==> src/rtl/dsp_pkg.sv <==
// Shared defaults and encodings for the DSP chain stages.
package dsp_pkg;

    localparam int unsigned DSP_DATA_WIDTH = 12;
    localparam int unsigned DSP_ACC_WIDTH  = 22;
    localparam int unsigned DSP_SHIFT      = 10;

    // Output register state: EMPTY holds nothing, FULL holds an undelivered result.
    localparam logic [0:0] ST_EMPTY = 1'b0;
    localparam logic [0:0] ST_FULL  = 1'b1;

endpackage : dsp_pkg

==> src/rtl/rise_detect.sv <==
// Rising-edge detector for counter flags, with the pulse gated by enable.
// The history flop tracks the level unconditionally, so a level already high
// when the enable arrives never produces a pulse.
module rise_detect (
    input  logic i_CLK,
    input  logic i_RST,
    input  logic i_EN,
    input  logic i_LEVEL,
    output logic o_RISE_c
);

    logic roll_q;
    logic roll_d;

    // Next history value and gated rising-edge pulse.
    always_comb begin
        roll_d   = i_LEVEL;
        o_RISE_c = i_EN & i_LEVEL & ~roll_q;
    end

    // History flop for the level.
    always_ff @(posedge i_CLK or posedge i_RST) begin
        if (i_RST) begin
            roll_q <= 1'b0;
        end else begin
            roll_q <= roll_d;
        end
    end

endmodule : rise_detect

==> src/rtl/window_accumulator.sv <==
// Boxcar accumulate-and-dump: sums signed samples over a window closed by the
// rising edge of the counter roll-over flag, and presents sum, average and
// sample count on a valid/ready output register with a sticky overrun flag.
module window_accumulator
    import dsp_pkg::*;
#(
    parameter int unsigned DATA_WIDTH = DSP_DATA_WIDTH,
    parameter int unsigned ACC_WIDTH  = DSP_ACC_WIDTH,
    parameter int unsigned SHIFT      = DSP_SHIFT
) (
    input  logic                                i_CLK,
    input  logic                                i_RST,
    input  logic                                i_EN,
    input  logic signed [DATA_WIDTH-1:0]        i_SAMPLE,
    input  logic                                i_SAMPLE_VALID,
    input  logic                                i_ROLL,
    input  logic                                i_READY,
    output logic signed [ACC_WIDTH-1:0]         o_SUM,
    output logic signed [DATA_WIDTH-1:0]        o_AVG,
    output logic [ACC_WIDTH-DATA_WIDTH:0]       o_NSAMP,
    output logic                                o_VALID,
    output logic                                o_OVR
);

    localparam int unsigned NSAMP_WIDTH = ACC_WIDTH - DATA_WIDTH + 1;
    localparam int unsigned EXT_WIDTH   = ACC_WIDTH - DATA_WIDTH;

    logic                          close_c;

    logic signed [ACC_WIDTH-1:0]   acc_q,   acc_d;
    logic [NSAMP_WIDTH-1:0]        ncnt_q,  ncnt_d;
    logic [0:0]                    state_q, state_d;
    logic signed [ACC_WIDTH-1:0]   sum_q,   sum_d;
    logic signed [DATA_WIDTH-1:0]  avg_q,   avg_d;
    logic [NSAMP_WIDTH-1:0]        nsamp_q, nsamp_d;
    logic                          ovr_q,   ovr_d;

    logic signed [ACC_WIDTH-1:0]   addend;
    logic signed [ACC_WIDTH-1:0]   next_sum;
    logic [NSAMP_WIDTH-1:0]        next_n;
    logic                          load;

    rise_detect u_rise_detect (
        .i_CLK    (i_CLK),
        .i_RST    (i_RST),
        .i_EN     (i_EN),
        .i_LEVEL  (i_ROLL),
        .o_RISE_c (close_c)
    );

    // Accumulator update, output FSM and result load.
    always_comb begin
        acc_d   = acc_q;
        ncnt_d  = ncnt_q;
        state_d = state_q;
        sum_d   = sum_q;
        avg_d   = avg_q;
        nsamp_d = nsamp_q;
        ovr_d   = ovr_q;
        load    = 1'b0;

        // Closing values include a sample valid in the close cycle.
        addend   = i_SAMPLE_VALID ? {{EXT_WIDTH{i_SAMPLE[DATA_WIDTH-1]}}, i_SAMPLE}
                                  : ACC_WIDTH'(0);
        next_sum = acc_q + addend;
        next_n   = (i_SAMPLE_VALID && (ncnt_q != {NSAMP_WIDTH{1'b1}}))
                   ? ncnt_q + NSAMP_WIDTH'(1) : ncnt_q;

        if (i_EN) begin
            acc_d  = next_sum;
            ncnt_d = next_n;
        end

        // Accumulator clears on every close, even when the result is dropped.
        if (close_c) begin
            acc_d  = ACC_WIDTH'(0);
            ncnt_d = NSAMP_WIDTH'(0);
        end

        case (state_q)
            ST_EMPTY: begin
                if (close_c) begin
                    load    = 1'b1;
                    state_d = ST_FULL;
                end
            end
            ST_FULL: begin
                if (i_READY) begin
                    if (close_c) begin
                        load = 1'b1;
                    end else begin
                        state_d = ST_EMPTY;
                    end
                end else if (close_c) begin
                    ovr_d = 1'b1;
                end
            end
            default: state_d = ST_EMPTY;
        endcase

        if (load) begin
            sum_d   = next_sum;
            avg_d   = DATA_WIDTH'(next_sum >>> SHIFT);
            nsamp_d = next_n;
        end
    end

    // State, accumulator and output registers.
    always_ff @(posedge i_CLK or posedge i_RST) begin
        if (i_RST) begin
            acc_q   <= '0;
            ncnt_q  <= '0;
            state_q <= ST_EMPTY;
            sum_q   <= '0;
            avg_q   <= '0;
            nsamp_q <= '0;
            ovr_q   <= 1'b0;
        end else begin
            acc_q   <= acc_d;
            ncnt_q  <= ncnt_d;
            state_q <= state_d;
            sum_q   <= sum_d;
            avg_q   <= avg_d;
            nsamp_q <= nsamp_d;
            ovr_q   <= ovr_d;
        end
    end

    assign o_SUM   = sum_q;
    assign o_AVG   = avg_q;
    assign o_NSAMP = nsamp_q;
    assign o_VALID = (state_q == ST_FULL);
    assign o_OVR   = ovr_q;

endmodule : window_accumulator

==> config.mk <==
export PLATFORM = ihp-sg13g2
export DESIGN_NAME = window_accumulator
export DESIGN_NICKNAME = d
export VERILOG_FILES = /design/src/rtl/dsp_pkg.sv /design/src/rtl/rise_detect.sv /design/src/rtl/window_accumulator.sv
export SDC_FILE = /design/constraint.sdc
export NUM_CORES = 1
export LEC_CHECK = 0
export ABC_AREA = 1
export CAP_MARGIN = 10
export CORE_MARGIN = 35
export CORE_UTILIZATION = 30
export CTS_BUF_LIST = sg13g2_buf_8
export DETAILED_ROUTE_END_ITERATION = 16
export DONT_BUFFER_PORTS = 1
export GPL_TIMING_DRIVEN = 0
export PLACE_DENSITY = 0.47
export SYNTH_ARGS = -nofsm -noshare
export SYNTH_HDL_FRONTEND = slang
export SYNTH_SLANG_ARGS = --single-unit
==> constraint.sdc <==
create_clock -name i_CLK -period 5.2 [get_ports i_CLK]
set_clock_uncertainty 0.15 [all_clocks]
set_input_delay 0 -clock i_CLK [delete_from_list [all_inputs] [get_ports i_CLK]]
set_output_delay 0 -clock i_CLK [all_outputs]
set_load 0.01 [all_outputs]
Word-level counts from Yosys, hierarchy flattened
Index checks and enable logic that the tools add are counted.
{ "totals": {"ff_bits": 81, "latchBits": 0, "mem_bits_rw": 0, "mem_bits_ro": 0, "output_inout_bits": 47, "memories": 0} }
{ "classes": {"addsub": 2, "mul": 0, "div": 0, "order_cmp": 0, "n_eq_ne": 1, "n_shift": 0, "n_mux": 11, "bitwise": 5, "n_reduce_logical": 3} }
{ "ops": {"columns": ["op", "n"], "rows": [
  ["2-to-1 mux 22 bit", 3],
  ["2-to-1 mux 11 bit", 3],
  ["adder 22 bit", 1],
  ["adder 11 x 1 -> 11 bit (second input constant)", 1],
  ["inequality test 11 bit (second input constant)", 1],
  ["one-hot mux 1 bit (2 select lines)", 2],
  ["2-to-1 mux 1 bit", 3],
  ["NOT 1 bit", 3],
  ["AND reduction 3 bit", 1],
  ["AND 1 bit", 2],
  ["nonzero test 2 bit", 1],
  ["logical AND 1 bit", 1]
]} }

Longest topological paths before layout
{ "depth": {"ltp_word": 5, "ltp_mapped": 24, "mapped_depth_nobuf": 23} }

Cells and area by module
A second synthesis with hierarchy kept.
{ "unflattened": {"cells_unflattened": 448, "hier_area_um2": 6896.5} }
{ "by_module_without_submodules": {"columns": ["module", "instances", "cells_per_inst", "area_each_um2", "seq_area_each_um2"], "rows": [
  ["window_accumulator", 1, 443, 6814.8, 3331.2],
  ["rise_detect", 1, 5, 81.6, 49.0]
]} }

Worst setup path after synthesis
OpenSTA, ideal clock, no wires.
{ "synth_path": {"kind": "register to register", "from": "register acc_q[0]", "to": "register sum_q[21] (netlist: o_SUM[21])", "setup_time_ps": 120, "t_arrival_ps": 1713, "required_time_ps": 4930, "path_slack_ps": 3217, "path_stages_with_launch": 24, "n_path_buf": 0, "path_cell_list": "dfrbpq_1 -> nand3_1 -> o21ai_1 -> nand2_1 -> nand2_2 -> nand2_2 -> nand3_1 -> nand3_1 -> nand3_1 -> nand3_1 -> nand2_2 -> nand2_2 -> nand2_2 -> nand4_1 -> nand2_1 -> nand3_1 -> nand2_2 -> nand3_1 -> nand2_1 -> nand3_1 -> nand2_1 -> nand2_2 -> nand3_1 -> nand2_1"} }
{ "synth_between": {"elab_chain_cells": 1} }
{ "synth_rtl": {"columns": ["element", "line_no", "rtl"], "rows": [
  ["from (decl)", "window_accumulator.sv:30", "logic signed [ACC_WIDTH-1:0] acc_q, acc_d;"],
  ["from (signal assigned)", "window_accumulator.sv:111", "acc_q <= '0;"],
  ["from (signal assigned)", "window_accumulator.sv:119", "acc_q <= acc_d;"],
  ["adder 22 bit", "window_accumulator.sv:65", "next_sum = acc_q + addend;"],
  ["to (signal assigned)", "window_accumulator.sv:122", "sum_q <= sum_d;"],
  ["to (decl)", "window_accumulator.sv:33", "logic signed [ACC_WIDTH-1:0] sum_q, sum_d;"]
]} }
No other way between the ends.
A chain may end at the register's enable or synchronous reset.

Final worst setup path
{ "layout_path": {"from": "register acc_q[0]", "to": "register acc_q[21]"} }
{ "layout_between": {"elab_chain_cells": 3} }
{ "layout_rtl": {"columns": ["element", "line_no", "rtl"], "rows": [
  ["adder 22 bit", "window_accumulator.sv:65", null],
  ["2-to-1 mux 22 bit", "window_accumulator.sv:69", "if (i_EN) begin"],
  ["2-to-1 mux 22 bit", "window_accumulator.sv:75", "if (close_c) begin"]
]} }
No other way between the ends. The select of a mux whose other input is x is not followed.

==> metrics.csv <==
stage,metric,value,unit
hold_path,hold_class,input port to register,
sta,fmax,438,MHz
drt,routed.top_layer,Metal4,
sta,tightest_slew,0.348,ns
logic_synthesis,synth_common_cells,"69 x dfrbpq_1, 55 x inv_1, 52 x nand2_1",
clock_network,cts.sinks,69,
layout,syn_to_final_growth,12.2,%
pwr,power.density,252,nW/um2
logic_synthesis,synthDominantCellAreaShare,50.8,%
logic_synthesis,syn_nets,441,
die,start_util,31.1,%
sta,fin_crit,2.29,ns
setup_path,crit_fanout,3,
drt,drt-wirelength-per-cell,29.8,um
sta,tns,0,ns
status,status,finished with violations,
die,ios,65,
drt,metal2Wirelength,7.57,mm
die,core,21400,um2
drt,dr.pass1.iters,4,
drt,wl_metal4,47,um
setup_path,worst_setup_path_start_kind,register,
die,num_rows,38,
logic_synthesis,syn_inst,423,
drt,vias,2790,
setup_path,critPathArrivalTime,2.25,ns
logic_synthesis,ys_seq_area_share,50.8,%
drt,antenna_left,0,
place,dp_hpwl,11.4,mm
sta,relSlewSlack,86.1,%
clock_network,clkTransAtPathRegs,0.03,ns
drt,drc_errors,0,
drt,first_iter_violations,98,
sta,finalSetupViolCount,0,
setup_path,r2r_setup_slack,2.91,ns
setup_path,required,5.16,ns
logic_synthesis,ys_warn_count,1,
die,dieHeight,219,um
setup_path,critPathBufInv,0,
logic_synthesis,synth_flop_cell,dfrbpq_1,
status,violations,max-fanout violations,
grt,grt_max_degree,17,
die,dieArea,47900,um2
layout,diodes,0,
logic_synthesis,yosysUniqueCellTypes,21,
sta,drv_slew,0,
sta,holdWs,0.00511,ns
grt,grt_pass1_vias,2993,
grt,grt_pass1_wl,21.9,mm
logic_synthesis,synth-seq-cells,69,
clock_network,cts_buffer_depth,2,
logic_synthesis,synth_top_area_cell,dfrbpq_1,
logic_synthesis,ys_top_cells_by_area,"dfrbpq_1 51%, xnor2_1 7.2%, o21ai_1 6.3%",
clock_network,clockRootBuffer,buf_8,
layout,fillers,1377,
setup_path,path_common_cell,nand3_1,
setup_path,endpoint_kind,register,
grt,antenna_found_initial,0,
clock_network,postCtsSetupBuffers,0,
pwr,leakagePower,905,nW
place,portBuffers,0,
logic_synthesis,synth_area,6660,um2
layout,layout-drive-gt1-share,5.76,%
job,cap_violations,0,
layout,layout.nets,495,
setup_path,cpLargestDelayFamily,simple AND/OR/NAND/NOR gates,
drt,wl,14.5,mm
sta,fanout_violations,1,
clock_network,cts_tree,built,
clock_network,htree_levels,4,
die,taps,0,
logic_synthesis,synth.most_common_cell,dfrbpq_1,
sta,finalHoldViolCount,0,
setup_path,path_class,register to register,
setup_path,crit_chain,nand3_1 > o21ai_1 > nand2_1 > nand2_2 > nand2_2 > nand3_1 > nand3_1 > nand3_1 > nand3_1 > nand2_2 > nand2_2 > nand2_2 > nand4_1 > nand2_1 > nand3_1 > nand2_2 > nand3_1 > nand2_1 > nand3_1 > nand2_1 > nand2_2 > nand3_1 > nand2_1,
setup_path,crit_slowest_cell,dfrbpq_1,
pwr,ir_worst_vdd,2.38,mV
place,gp_congestion,0.484,
sta,rsz0062_at_grt,false,
setup_path,max_stage_delay,0.19,ns
die,die_x,219,um
drt,viasPerCell,5.74,
sta,period_share,43.9,%
grt,grt_overflow,0,
clock_network,clk_latency,0.23,ns
clock_network,cts_inserted_buffers,17,
drt,wl_metal3,6.86,mm
logic_synthesis,syn_area_per_cell,15.7,um2
grt,grt_usage,4.17,%
[tightest hold or removal path: cells and delay by family]
kind	cells	cell delay, ns
XOR/XNOR	1	0.11
buffers and inverters	1	0.06
AND/OR/NAND/NOR	2	0.12
AO/OA/AOI/OAI	1	0.06
[cell families after synthesis]
kind of cell	Yosys count	share of synthesized area, %
simple gates	141	17.4
mux	22	6.00
xor+xnor	39	8.50
flops	69	50.8
compound gates	71	9.73
buf+inv	81	7.60
[power by group]
group	switching (mW)	internal [mW]
logic	0.221	0.173
registers	0.121	0.966
clock network	0.157	0.244
[cell type report]
class                           count  area (um2)  share of cell area [%]
Inverter                           55         299                    4.01
Multi-Input combinational cell    273        2770                    37.1
Clock buffer                       17         401                    5.37
Clock inverter                     11        59.9                   0.801
Sequential cell                    69        3380                    45.2
Buffer                             26         207                    2.77
Timing Repair Buffer               35         354                    4.74
[repair_timing]
item                                   CTS  global route
endpoints found under the hold margin   22             0
hold buffers                            11             0
gates resized for setup                  0             0
[cells in the final DEF (no fill, tap or decap), types with 5 or more instances in the layout]
| master | netlist | final |
|---|---|---|
| a21oi_1 | 24 | 24 |
| buf_1 | 24 | 48 |
| buf_8 | 1 | 18 |
| dfrbpq_1 | 69 | 69 |
| dlygate4sd3_1 | 0 | 11 |
| inv_1 | 55 | 66 |
| mux2_1 | 22 | 22 |
| nand2_1 | 52 | 52 |
| nand2_2 | 9 | 9 |
| nand2b_1 | 7 | 7 |
| nand3_1 | 19 | 19 |
| nand4_1 | 5 | 5 |
| nor2_1 | 33 | 33 |
| nor2b_1 | 8 | 8 |
| nor3_1 | 6 | 6 |
| o21ai_1 | 46 | 46 |
| xnor2_1 | 33 | 33 |
| xor2_1 | 6 | 6 |
[final timing paths]
| kind | startpoint | end | cells after the start |
|---|---|---|---|
| worst max register to register | acc_q[0] | acc_q[21] | 23 |
| worst max-delay path | acc_q[0] | acc_q[21] | 23 |
| worst min-delay path | i_SAMPLE_VALID | acc_q[6] | 5 |
| min in group asynchronous | i_RST | o_VALID | 3 |
| max in group asynchronous | i_RST | acc_q[6] | 4 |
| worst min register to register | ncnt_q[5] | ncnt_q[5] | 2 |
[flip-flops by register name, summed over array words and instances (netlist names)]
name                  count
acc_q                    22
ncnt_q                   11
o_NSAMP                  11
o_OVR                     1
o_SUM                    22
o_VALID                   1
u_rise_detect.roll_q      1
[stage by stage]
| step | cells | cell area (um2) | worst slack (ns) | util, % | power [mW] |
|---|---|---|---|---|---|
| finish | 486 | 7470 | 2.91 | 35.0 | 1.88 |
| global placement | 423 | 6660 | 2.92 | 31.1 | 1.49 |
| global route | 486 | 7470 | 2.62 | 35.0 | 2.00 |
| CTS | 486 | 7470 | 2.90 | 35.0 | 1.91 |
| floorplan | 423 | 6660 | 3.22 | - | 1.37 |
| detailed placement | 447 | 6830 | 2.85 | 32.0 | 1.50 |
[metal layers]
layer,up-vias,GRT usage [%]
Metal4,0,0
Metal3,8,7.28
Metal1,1525,-
Metal2,1257,9.63
Metal5,-,0
(Power assumes the default switching activity.)
